<file path="config.mk">
export PLATFORM = asap7
export DESIGN_NAME = serial_add_ctrl
export DESIGN_NICKNAME = d
export VERILOG_FILES = /design/src/rtl/serial_add_pkg.sv /design/src/rtl/full_adder.sv /design/src/rtl/serial_add_ctrl.sv
export SDC_FILE = /design/constraint.sdc
export NUM_CORES = 1
export LEC_CHECK = 0
export BUFFER_PORTS_ARGS = -buffer_cell BUFx3_ASAP7_75t_R
export CORE_MARGIN = 1.2
export CORE_UTILIZATION = 25
export CORNER = BC
export CTS_BUF_LIST = BUFx4_ASAP7_75t_R
export DETAILED_ROUTE_END_ITERATION = 6
export PLACE_DENSITY = 0.53
export SLEW_MARGIN = 5
export SYNTH_ARGS = -nofsm -noshare
export SYNTH_HDL_FRONTEND = slang
export SYNTH_SLANG_ARGS = --single-unit
export TNS_END_PERCENT = 50
</file>
<file path="constraint.sdc">
# times in ps, capacitances in fF
create_clock -name clk -period 345 [get_ports clk]
set_input_delay 17.25 -clock clk [delete_from_list [all_inputs] [get_ports clk]]
set_output_delay 17.25 -clock clk [all_outputs]
set_load 10 [all_outputs]
</file>
<file path="src/rtl/serial_add_pkg.sv">
// Shared types and defaults for the bit-serial adder controller.
package serial_add_pkg;

    typedef enum logic [1:0] {
        IDLE = 2'd0,
        RUN  = 2'd1,
        DONE = 2'd2
    } state_t;

    localparam int SERIAL_ADD_WIDTH = 8;

endpackage

</file>
<file path="src/rtl/full_adder.sv">
// Single-bit full adder cell, reused every RUN cycle by the serial controller.
module full_adder (
    input  logic a,
    input  logic b,
    input  logic cin,
    output logic s,
    output logic cout
);

    assign s    = a ^ b ^ cin;
    assign cout = (a & b) | (a & cin) | (b & cin);

endmodule

</file>
<file path="src/rtl/serial_add_ctrl.sv">
// Bit-serial adder: one full_adder cell stepped LSB-first for WIDTH cycles.
// Optional signed-overflow output enabled by defining SERIAL_ADD_OVF_EN.
module serial_add_ctrl
    import serial_add_pkg::*;
#(
    parameter int WIDTH = SERIAL_ADD_WIDTH
) (
    input  logic             clk,
    input  logic             rst,
    input  logic             start,
    input  logic [WIDTH-1:0] a,
    input  logic [WIDTH-1:0] b,
    input  logic             cin,
    output logic             busy,
    output logic             done,
    output logic [WIDTH-1:0] sum,
    output logic             cout
`ifdef SERIAL_ADD_OVF_EN
    ,
    output logic             ovf
`endif
);

    localparam int CNT_W = $clog2(WIDTH);

    state_t           state, state_nxt;
    logic [WIDTH-1:0] a_sh, b_sh;
    logic [WIDTH-2:0] sum_sh;
    logic [WIDTH-1:0] sum_nxt;
    logic             carry;
    logic [CNT_W-1:0] cnt;
    logic             last;
    logic             fa_s, fa_co;

    full_adder u_fa (
        .a    (a_sh[0]),
        .b    (b_sh[0]),
        .cin  (carry),
        .s    (fa_s),
        .cout (fa_co)
    );

    assign last    = (cnt == CNT_W'(WIDTH - 1));
    // Lower WIDTH-1 result bits live in sum_sh; the MSB comes straight from the cell.
    assign sum_nxt = {fa_s, sum_sh};

    always_ff @(posedge clk) begin
        if (rst) state <= IDLE;
        else     state <= state_nxt;
    end

    always_comb begin
        state_nxt = state;
        case (state)
            IDLE:    if (start) state_nxt = RUN;
            RUN:     if (last)  state_nxt = DONE;
            DONE:    state_nxt = IDLE;
            default: state_nxt = IDLE;
        endcase
    end

    assign busy = (state == RUN);
    assign done = (state == DONE);

    always_ff @(posedge clk) begin
        if (rst) begin
            a_sh   <= '0;
            b_sh   <= '0;
            sum_sh <= '0;
            carry  <= 1'b0;
            cnt    <= '0;
            sum    <= '0;
            cout   <= 1'b0;
`ifdef SERIAL_ADD_OVF_EN
            ovf    <= 1'b0;
`endif
        end else begin
            case (state)
                IDLE: begin
                    if (start) begin
                        a_sh  <= a;
                        b_sh  <= b;
                        carry <= cin;
                        cnt   <= '0;
                    end
                end
                RUN: begin
                    sum_sh <= sum_nxt[WIDTH-1:1];
                    a_sh   <= a_sh >> 1;
                    b_sh   <= b_sh >> 1;
                    carry  <= fa_co;
                    // Counter parks at WIDTH-1 rather than wrapping.
                    if (!last) cnt <= cnt + 1'b1;
                    if (last) begin
                        sum  <= sum_nxt;
                        cout <= fa_co;
`ifdef SERIAL_ADD_OVF_EN
                        ovf  <= carry ^ fa_co;
`endif
                    end
                end
                default: ;
            endcase
        end
    end

endmodule

</file>
After elaboration in Yosys (flattened, before gate mapping):

Index checks and enable logic that the tools add are counted.

* register bits: 38
* latch bits: 0
* RAM bits: 0
* memory bits (read-only): 0
* input bits: 20
* memories: 0

* $add $sub $neg: 1
* multiply operators: 0
* divide/modulo/power cells: 0
* order comparisons: 0
* eq/ne operators: 6
* shifts and indexed selects: 0
* mux-type cells: 12
* bitwise logic cells: 7
* reduce and logical (&&, ||, !) cells: 6

Operator list (number)
* $pmux W8 S2: 2
* $mux W8: 2
* $mux W3: 2
* $pmux W3 S2: 1
* $reduce_and A2 Y1: 3
* $mux W2: 2
* $ne A2 B2 Y1 const B: 2
* $pmux W2 S2: 1
* $add A3 B1 Y3 const B: 1
* $and A1 B1 Y1: 3
* $eq A3 B3 Y1 const B: 1
* $reduce_and A3 Y1: 1
* $eq A2 B1 Y1 const B: 1
* $eq A2 B2 Y1 const B: 1
* $logic_not A2 Y1: 1
* $ne A2 B1 Y1 const B: 1
* $or A1 B1 Y1: 2
* $pmux W1 S2: 1
* $reduce_bool A2 Y1: 1
* $xor A1 B1 Y1: 2
* $mux W1: 1

Logic depth before layout (Yosys ltp):

Gate-level depths: netlist (run 1).

* depth after elaboration: 4
* depth in mapped cells: 6
* mapped depth without buffers: 5

By module:

A second synthesis (run 1) with hierarchy kept.

* cell total of the unflattened synthesis: 178
* area, all modules: 25.340 um^2

By module, submodules not included
* serial_add_ctrl: times used 1, cells an instance 175, area an instance 24.990 um^2, seq. area each 11.081 um^2
* full_adder: times used 1, cells an instance 3, area an instance 0.350 um^2, seq. area each 0.000 um^2

Worst setup path after synthesis (run 1):

Ideal clock, no wire load.

* kind: register -> register
* from: reg state[0]
* to: reg cout
* library setup time: 15.2 ps
* arrival time: 155.3 ps
* required time: 329.8 ps
* path slack: 174.5 ps
* cell stages (with the launch flop): 7
* cells stage by stage: DFFHQNx1 > INVx4 > NAND2x1 > BUFx3 > INVx2 > NAND2x1 > OA211x2

* longest elaborated chain between the ends: 2

RTL lines
* start, declared: line serial_add_ctrl.sv:26 `state_t state, state_nxt;`
* start signal, assigned: line serial_add_ctrl.sv:49 `else state <= state_nxt;`
* $eq A2 B1 Y1
* net busy: line serial_add_ctrl.sv:14 `output logic busy,`
* $reduce_and A2 Y1 (no source line)
* end signal, assigned: line serial_add_ctrl.sv:96 `cout <= fa_co;`
* end, declared: line serial_add_ctrl.sv:17 `output logic cout`

The timed path passes the listed nets, and every way through them passes these cells.
A chain may end at the register's enable or synchronous reset.

Worst setup path in the final report (run 1):

* from: reg state[1]
* to: reg a_sh[3]

* longest elaborated chain between the ends: 3
* elaborated cells between the ends (all ways): 6
* classes of those cells: eq/ne (2); mux (1); reduce/logical (3)

RTL lines
* $eq A2 B1 Y1 / $logic_not A2 Y1 (equally long branches): line serial_add_ctrl.sv:78 `case (state)`
* $reduce_bool A2 Y1 (no source line) / $ne A2 B2 Y1 (equally long branches)
* $reduce_and A2 Y1 (no source line)
* end signal, assigned: line serial_add_ctrl.sv:89 `a_sh <= a_sh >> 1;`
* end, declared: line serial_add_ctrl.sv:27 `logic [WIDTH-1:0] a_sh, b_sh;`

Several ways; a longest one is shown, not always the timed one.

==> results of run 1 <==
-- layer usage --
layer  GRT usage, %  up-vias  wire length (µm)
M1                -      706                 -
M2             8.72      870               206
M3             7.16       50               207
M4             1.79       17                27
M5            0.668        0                 8
M6                0        0                 0
M7                0        -                 0
-- cell families (layout without fill, tap and decap cells) --
family	Yosys count	in the layout	synth area share (%)
adder cells (fa/ha/maj)	1	1	0.794
AO/OA/AOI/OAI	64	64	32.2
flip-flops	38	38	43.1
AND/OR/NAND/NOR	37	37	13.4
buffers and inverters	41	87	10.5
-- registers in the layout, indices dropped and copies added, names as in the netlist --
signal / cells
a_sh: 8
state: 2
b_sh: 8
cout: 1
carry: 1
sum: 8
cnt: 3
sum_sh: 7
-- worst min-delay path by stage --
stage | to | cells after the start | slack (ps)
finish | carry | 3 | 3
global route | carry | 3 | 2
CTS | a_sh[6] | 4 | 0.9
detailed placement | b_sh[4] | 3 | 38
global placement | b_sh[4] | 3 | 38
floorplan | b_sh[0] | 2 | 25
-- report_power, final --
group          total [µW]  internal (µW)  switching (µW)
sequential            184            177            7.02
combinational        59.3           30.3            28.9
clock                 107           49.9            56.8
-- stage by stage --
step / util, % / worst slack [ps] / area (µm²) / cells
finish: 32.1 / 121 / 31.4 / 299
CTS: 32.1 / 129 / 31.3 / 298
global route: 32.1 / 117 / 31.4 / 299
detailed placement: 29.8 / 139 / 29.1 / 270
floorplan: - / 174 / 25.7 / 181
global placement: 29.8 / 140 / 29.1 / 270
-- worst max-delay path, delay by kind of cell, from the launching register on --
family	cells	cell delay (ps)
and+or+nand+nor	1	42
AOI/OAI and AO/OA	2	38
buffers and inverters	2	59
DFF	1	66
-- placed cells by master, fill, tap and decap left out --
| cell | Yosys | routed |
|---|---|---|
| AND2x2 | 5 | 5 |
| AND3x1 | 2 | 2 |
| AND3x2 | 1 | 1 |
| AO21x1 | 8 | 8 |
| AO22x1 | 2 | 2 |
| AOI211x1 | 2 | 2 |
| AOI221x1 | 13 | 13 |
| BUFx2 | 4 | 21 |
| BUFx3 | 4 | 31 |
| BUFx4 | 0 | 7 |
| DFFHQNx1 | 38 | 38 |
| FAx1 | 1 | 1 |
| INVx1 | 25 | 25 |
| INVx2 | 1 | 1 |
| INVx3 | 0 | 1 |
| INVx4 | 1 | 1 |
| NAND2x1 | 22 | 22 |
| NOR3x2 | 1 | 1 |
| OA211x2 | 19 | 19 |
| OA21x2 | 17 | 17 |
| OAI21x1 | 3 | 3 |
| OR2x2 | 5 | 5 |
| OR3x1 | 1 | 1 |
-- final cells by class --
class                           instances  share of cell area [%]
Timing Repair Buffer                   52                    13.5
Inverter                               27                    3.95
Multi-Input combinational cell        102                    38.0
Clock inverter                          1                   0.232
Sequential cell                        38                    35.3
Tap cell                               72                    6.69
Clock buffer                            7                    2.28
-- what timing repair did --
action,4_1_cts,5_1_grt
setup endpoints to repair,0,0
gates resized for setup,0,0
hold buffers,20,1
endpoints found under the hold margin,17,1
==> impl_metrics.env, run 1 <==
export IMPL_p_total_uw=350
export IMPL_die_y_um=12.5
export IMPL_wirelength_um=449
export IMPL_min_period_ps=224
export IMPL_finalHoldViolCount=0
export IMPL_routedWlPerCell_um=1.50
export IMPL_required_ps=384
export IMPL_cap_violations=0
export IMPL_cts_buffer_depth=2
export IMPL_synthFlopType="DFFHQNx1"
export IMPL_path_cells="NAND2x1 > BUFx3 > OA21x2 > AOI221x1 > BUFx2"
export IMPL_synth_seq_area_share_pct=43.1
export IMPL_grt_start_max_net_pins=31
export IMPL_vias_per_cell=5.49
export IMPL_critPathLaunch="state[1]"
export IMPL_cellLeakagePower_uw=0.0177
export IMPL_slew_headroom_pct=62.2
export IMPL_max_slew_worst_pin_slew_ps=121
export IMPL_cts_tree="built"
export IMPL_netlist_area_um2=25.7
export IMPL_finClkSkew_ps=1.97
export IMPL_ir_worst_vdd_uv=2290
export IMPL_endpoint="a_sh[3]"
export IMPL_rrSetupSlack_ps=121
export IMPL_avgSynthCellArea_um2=0.142
export IMPL_start_util_pct=26.3
export IMPL_r2r_end="a_sh[3]"
export IMPL_drt_iter0_drc=33
export IMPL_ios=31
export IMPL_dieArea_um2=157
export IMPL_cts_buffers=5
export IMPL_power_density_nw_per_um2=11200
export IMPL_drtPass1Iterations=2
export IMPL_numPortBuffers=30
export IMPL_num_vias=1643
export IMPL_synth_seq_cells=38
export IMPL_clkTransAtPathRegs_ps=17
export IMPL_place_congestion=0.494
export IMPL_grt_pass1_vias=1659
export IMPL_grt_usage_pct=3.76
export IMPL_cts_setup_buffers=0
export IMPL_end_kind="flip-flop"
export IMPL_min_from="cin"
export IMPL_dpl_hpwl_um=305
export IMPL_startpoint_type="flip-flop"
export IMPL_fin_hold_ws_ps=2.54
export IMPL_grt_pass1_wl_um=754
export IMPL_root_buffer="BUFx4"
export IMPL_hold_class="in2reg"
export IMPL_r2r_start="state[1]"
export IMPL_antenna_cells=0
export IMPL_regArea_um2=11.1
export IMPL_synthTopCellsByArea="DFFHQNx1 (43%), AOI221x1 (10%), OA211x2 (8.6%)"
export IMPL_final_max_slew_violation_count=0
export IMPL_core_area_um2=97.6
export IMPL_drc_errors=0
export IMPL_status="complete, no violations"
export IMPL_overflow=0
export IMPL_synth_net_count=202
export IMPL_reg2reg_depth=5
export IMPL_yosysUniqueCellTypes=24
export IMPL_slowest_delay_ps=66
export IMPL_drive_above_1_share_pct=48.5
export IMPL_path_class="reg2reg"
export IMPL_syn_inst=181
export IMPL_path_max_fanout=30
export IMPL_nNetsFinal=247
export IMPL_synth_most_common_cell="DFFHQNx1"
export IMPL_clock_latency_ps=41
export IMPL_finalSetupTns_ps=0
export IMPL_die_x_um=12.5
export IMPL_setup_viol=0
export IMPL_cp_arrival_ps=264
export IMPL_rows=36
export IMPL_critPathSlowestCell="DFFHQNx1"
export IMPL_multi_input_area_um2=11.9
export IMPL_fill_cells=459
export IMPL_synthToLayoutAreaGrowth_pct=22.1
export IMPL_synth_cells_most_frequent="DFFHQNx1 (38), INVx1 (25), NAND2x1 (22)"
export IMPL_cts_sinks=38
export IMPL_fmax_mhz=4460
export IMPL_async_flop_share_pct=0
export IMPL_yosysTopAreaCell="DFFHQNx1"
export IMPL_yosysWarnings=1
export IMPL_cts_htree_levels=2
export IMPL_finalCritPeriodShare_pct=65.0
export IMPL_rsz0062_at_grt="no"
export IMPL_synth_top_cell_area_share_pct=43.1
export IMPL_ant_nets=0
Note: power is estimated with default switching activity, not from simulation.
==> inputs of run 2 (changes only) <==
==> constraint.sdc (replaced) <==
# times in ps, capacitances in fF
create_clock -name clk -period 220 [get_ports clk]
set_input_delay 11 -clock clk [delete_from_list [all_inputs] [get_ports clk]]
set_output_delay 11 -clock clk [all_outputs]
set_load 10 [all_outputs]
==> impl_metrics.env, run 2 (synthesis results as in run 1) <==
export IMPL_end_kind="output pin"
export IMPL_ctsResizeCount=0
export IMPL_min_from="start"
export IMPL_cts_setup_buffers=0
export IMPL_dieArea_um2=157
export IMPL_drtPass1Iterations=3
export IMPL_finalSetupTns_ps=0
export IMPL_antenna_cells=0
export IMPL_status="complete, no violations"
export IMPL_path_max_fanout=12
export IMPL_cellLeakagePower_uw=0.0190
export IMPL_grt_pass1_wl_um=750
export IMPL_root_buffer="BUFx4"
export IMPL_num_vias=1729
export IMPL_path_class="reg2out"
export IMPL_drc_errors=0
export IMPL_ir_worst_vdd_uv=5110
export IMPL_min_period_ps=196
export IMPL_regArea_um2=11.1
export IMPL_finalCritPeriodShare_pct=89.0
export IMPL_finalHoldViolCount=0
export IMPL_drt_iter0_drc=45
export IMPL_final_common_cell="BUFx2"
export IMPL_final_max_slew_violation_count=0
export IMPL_rsz0062_at_grt="no"
export IMPL_required_ps=209
export IMPL_slew_headroom_pct=70.8
export IMPL_rows=36
export IMPL_ios=31
export IMPL_overflow=0
export IMPL_holdBufCountCts=45
export IMPL_place_congestion=0.499
export IMPL_die_x_um=12.5
export IMPL_start_util_pct=26.3
export IMPL_grt_start_max_net_pins=24
export IMPL_numPortBuffers=30
export IMPL_fmax_mhz=5110
export IMPL_routedWlPerCell_um=1.38
export IMPL_max_slew_worst_pin_slew_ps=93.4
export IMPL_critPathLaunch="state[0]"
export IMPL_ant_nets=0
export IMPL_multi_input_area_um2=11.9
export IMPL_dpl_hpwl_um=307
export IMPL_finClkSkew_ps=2.06
export IMPL_setup_viol=0
export IMPL_cap_violations=0
export IMPL_cts_htree_levels=2
export IMPL_core_area_um2=97.6
export IMPL_cts_buffer_depth=2
export IMPL_instances_no_fill=326
export IMPL_reg_top3="a_sh: 8 flops, b_sh: 8 flops, sum: 8 flops"
export IMPL_synthToLayoutAreaGrowth_pct=29.7
export IMPL_cts_tree="built"
export IMPL_cp_arrival_ps=185
export IMPL_drive_above_1_share_pct=53.9
export IMPL_cts_buffers=5
export IMPL_clock_latency_ps=41
export IMPL_fill_cells=468
export IMPL_grt_pass1_vias=1715
export IMPL_nNetsFinal=274
export IMPL_wirelength_um=449
export IMPL_vias_per_cell=5.30
export IMPL_power_density_nw_per_um2=16200
export IMPL_final_cell_mix="BUFx2 (45), DFFHQNx1 (38), BUFx3 (33), INVx1 (25), NAND2x1 (22)"
export IMPL_hold_class="in2reg"
export IMPL_dp_cells=273
export IMPL_startpoint_type="flip-flop"
export IMPL_r2r_start="state[0]"
export IMPL_clkTransAtPathRegs_ps=16
export IMPL_die_y_um=12.5
export IMPL_grt_usage_pct=3.69
export IMPL_cts_sinks=38
run 2: changes by cell type in the layout (fill, tap and decap cells not counted):
cell    previous run  this run
INVx3              1         0
INVx2              1         4
BUFx6f             0         1
BUFx3             31        33
BUFx2             21        45
BUFx4              7         5
run 2: path summary, 6_finish.rpt:
path	end	depth (start not counted)	slack, ps
max	busy	4	24
min	cnt[2]	3	1
max reg2reg	a_sh[3]	6	28
min reg2reg	cnt[2]	1	48
run 2: worst max-delay path: stages (launching register included):
cell and delay, ps:
DFFHQNx1 53, INVx4 17, NAND2x1 32, INVx2 15, BUFx3 24
run 2: area by class of cell:
class	count	area share, %
tap	72	6.30
inverter	27	3.72
sequential	38	33.2
clock inverter	3	0.525
clock buffer	5	1.53
multi-input combinational	102	35.8
timing repair buffer	79	18.9
run 2: per-stage QoR:
| stage | cell area (µm²) | utilization [%] | setup slack (ps) | total power [µW] | hold slack (ps) |
|---|---|---|---|---|---|
| after floorplan | 25.7 | - | 49.5 | 371 | 19.0 |
| after global placement | 29.4 | 30.1 | 39.9 | 384 | 31.6 |
| after detailed placement | 29.4 | 30.1 | 38.2 | 384 | 31.8 |
| after CTS | 33.3 | 34.2 | 22.9 | 547 | 0.0133 |
| after global routing | 33.3 | 34.2 | 16.8 | 558 | 1.47 |
| final | 33.3 | 34.2 | 24.3 | 542 | 1.50 |
run 2: layer usage:
metal,GRT usage [%],up-vias,routed length (µm)
M1,-,760,-
M2,8.35,904,199
M3,7.04,52,205
M4,1.74,13,29
M5,0.909,0,13
M6,0,0,0
M7,0,-,0
run 2: report_power, final:
| group | internal (µW) | switching (µW) | leakage (µW) |
|---|---|---|---|
| registers | 278 | 11.1 | 0.00616 |
| logic | 57.7 | 48.2 | 0.0124 |
| clock network | 59.0 | 87.8 | 0.000478 |
| total | 395 | 147 | 0.0190 |
==> inputs of run 3 (changes only) <==
--- a/config.mk
+++ b/config.mk
@@ -6,12 +6,13 @@
 export NUM_CORES = 1
 export LEC_CHECK = 0
 export BUFFER_PORTS_ARGS = -buffer_cell BUFx3_ASAP7_75t_R
+export CORE_ASPECT_RATIO = 1.25
 export CORE_MARGIN = 1.2
 export CORE_UTILIZATION = 25
 export CORNER = BC
 export CTS_BUF_LIST = BUFx4_ASAP7_75t_R
 export DETAILED_ROUTE_END_ITERATION = 6
-export PLACE_DENSITY = 0.53
+export PLACE_DENSITY = 0.55
 export SLEW_MARGIN = 5
 export SYNTH_ARGS = -nofsm -noshare
 export SYNTH_HDL_FRONTEND = slang
==> constraint.sdc (replaced) <==
# times in ps, capacitances in fF
create_clock -name clk -period 180 [get_ports clk]
set_input_delay 9 -clock clk [delete_from_list [all_inputs] [get_ports clk]]
set_output_delay 9 -clock clk [all_outputs]
set_load 10 [all_outputs]
==> impl_metrics.env, run 3 (synthesis results as in run 1) <==
export IMPL_required_ps=212
export IMPL_startpoint_type="flip-flop"
export IMPL_hold_class="in2reg"
export IMPL_overflow=0
export IMPL_grt_usage_pct=3.65
export IMPL_synthToLayoutAreaGrowth_pct=30.3
export IMPL_switching_share_pct=28.4
export IMPL_finalCritPeriodShare_pct=95.3
export IMPL_numPortBuffers=30
export IMPL_path_class="reg2reg"
export IMPL_setup_slack_ps=8.48
export IMPL_drc_errors=0
export IMPL_power_density_nw_per_um2=20200
export IMPL_status="complete, no violations"
export IMPL_slew_headroom_pct=71.4
export IMPL_die_y_um=13.7
export IMPL_num_vias=1729
export IMPL_ir_worst_vdd_uv=4290
export IMPL_max_slew_worst_pin_slew_ps=91.4
export IMPL_grt_pass1_vias=1824
export IMPL_reg2reg_depth=5
export IMPL_fmax_mhz=5830
export IMPL_reg_top3="a_sh: 8 flops, b_sh: 8 flops, sum: 8 flops"
export IMPL_cts_buffer_depth=2
export IMPL_start_util_pct=25.7
export IMPL_grt_start_max_net_pins=24
export IMPL_rsz0062_at_grt="no"
export IMPL_cts_tree="built"
export IMPL_ant_nets=0
export IMPL_vias_per_cell=5.19
export IMPL_cts_sinks=38
export IMPL_grt_pass1_wl_um=779
export IMPL_drive_above_1_share_pct=53.8
export IMPL_wirelength_um=447
export IMPL_min_period_ps=172
export IMPL_fin_hold_ws_ps=1.12
export IMPL_core_area_um2=99.8
export IMPL_cellLeakagePower_uw=0.0191
export IMPL_cap_violations=0
export IMPL_ios=31
export IMPL_root_buffer="BUFx4"
export IMPL_drt_iter0_drc=23
export IMPL_cp_arrival_ps=203
export IMPL_finalHoldViolCount=0
export IMPL_cts_htree_levels=2
export IMPL_setup_viol=0
export IMPL_die_x_um=11.5
export IMPL_finalSetupTns_ps=0
export IMPL_drtPass1Iterations=4
export IMPL_seqPwrFrac_pct=52.0
export IMPL_nNetsFinal=271
export IMPL_pwr_share_comb_pct=18.8
export IMPL_antenna_cells=0
export IMPL_routedWlPerCell_um=1.34
export IMPL_clock_latency_ps=43
export IMPL_final_util_pct=33.6
export IMPL_p_total_uw=676
export IMPL_final_max_slew_violation_count=0
export IMPL_finClkSkew_ps=3.11
export IMPL_internal_power_uw=484
export IMPL_end_kind="flip-flop"
export IMPL_p_switching_uw=192
export IMPL_hold_depth=4
export IMPL_place_congestion=0.511
export IMPL_rows=41
export IMPL_rrSetupSlack_ps=8
export IMPL_pwr_share_clk_pct=29.2
export IMPL_pre_cts_ws_ps=11.1
export IMPL_clkTransAtPathRegs_ps=20
export IMPL_dieArea_um2=158
export IMPL_dpl_hpwl_um=324
export IMPL_path_max_fanout=22
export IMPL_final_cell_mix="BUFx2 (38), BUFx3 (38), DFFHQNx1 (37), INVx1 (25), NAND2x1 (22)"
export IMPL_cts_buffers=5
==> run 3: changes by cell type in the layout (fill, tap and decap cells not counted), moves of 2 or more <==
cell	change
BUFx2	-7
BUFx3	+5
INVx2	-3
INVx4	+2
==> run 3: layout make-up <==
type | count | area, µm²
inverters | 27 | 1.24
well taps | 82 | 2.39
clock buffers | 5 | 0.510
clock inverters | 3 | 0.248
flip-flops and latches | 38 | 11.1
repair buffers | 76 | 6.09
multi-input cells | 102 | 11.9
fillers | 511 | 66.3
==> run 3: what timing repair did <==
item                                    CTS  global route
endpoints found under the hold margin    18             0
setup buffers                             0             1
endpoints found under the setup margin    1             1
hold buffers                             38             0
gates resized for setup                   1             0
==> run 3: path summary, 6_finish.rpt <==
kind / end / from
min reg2reg: b_sh[6] / b_sh[6]
max reg2reg: a_sh[6] / state[0]
min: a_sh[7] / a[7]
max: a_sh[6] / state[0]
==> run 3: power by group through the flow <==
stage          Combinational (µW)  Clock, µW  Sequential [µW]
2_1_floorplan                92.3          0              361
3_3_place_gp                  107          0              364
3_5_place_dp                  108          0              364
4_1_cts                       127        200              352
5_1_grt                       135        209              352
6_report                      127        197              352
==> run 3: worst max-delay path, stage by stage (launching register included) <==
cell and delay [ps]:
DFFHQNx2 51, INVx4 16, NAND2x1 13, BUFx3 27, OA211x2 34, AOI211x1 11
==> run 3: metrics by stage <==
step	std cells	area (µm²)
after global routing	333	33.5
after CTS	332	33.4
final	333	33.5
after floorplan	181	25.7
after detailed placement	286	29.9
after global placement	286	29.9
==> run 3: routing by layer <==
layer / wire [µm] / track usage, %
M5: 19 / 1.43
M2: 194 / 7.96
M4: 21 / 1.35
M3: 211 / 7.10
M6: 0 / 0
M7: 0 / 0
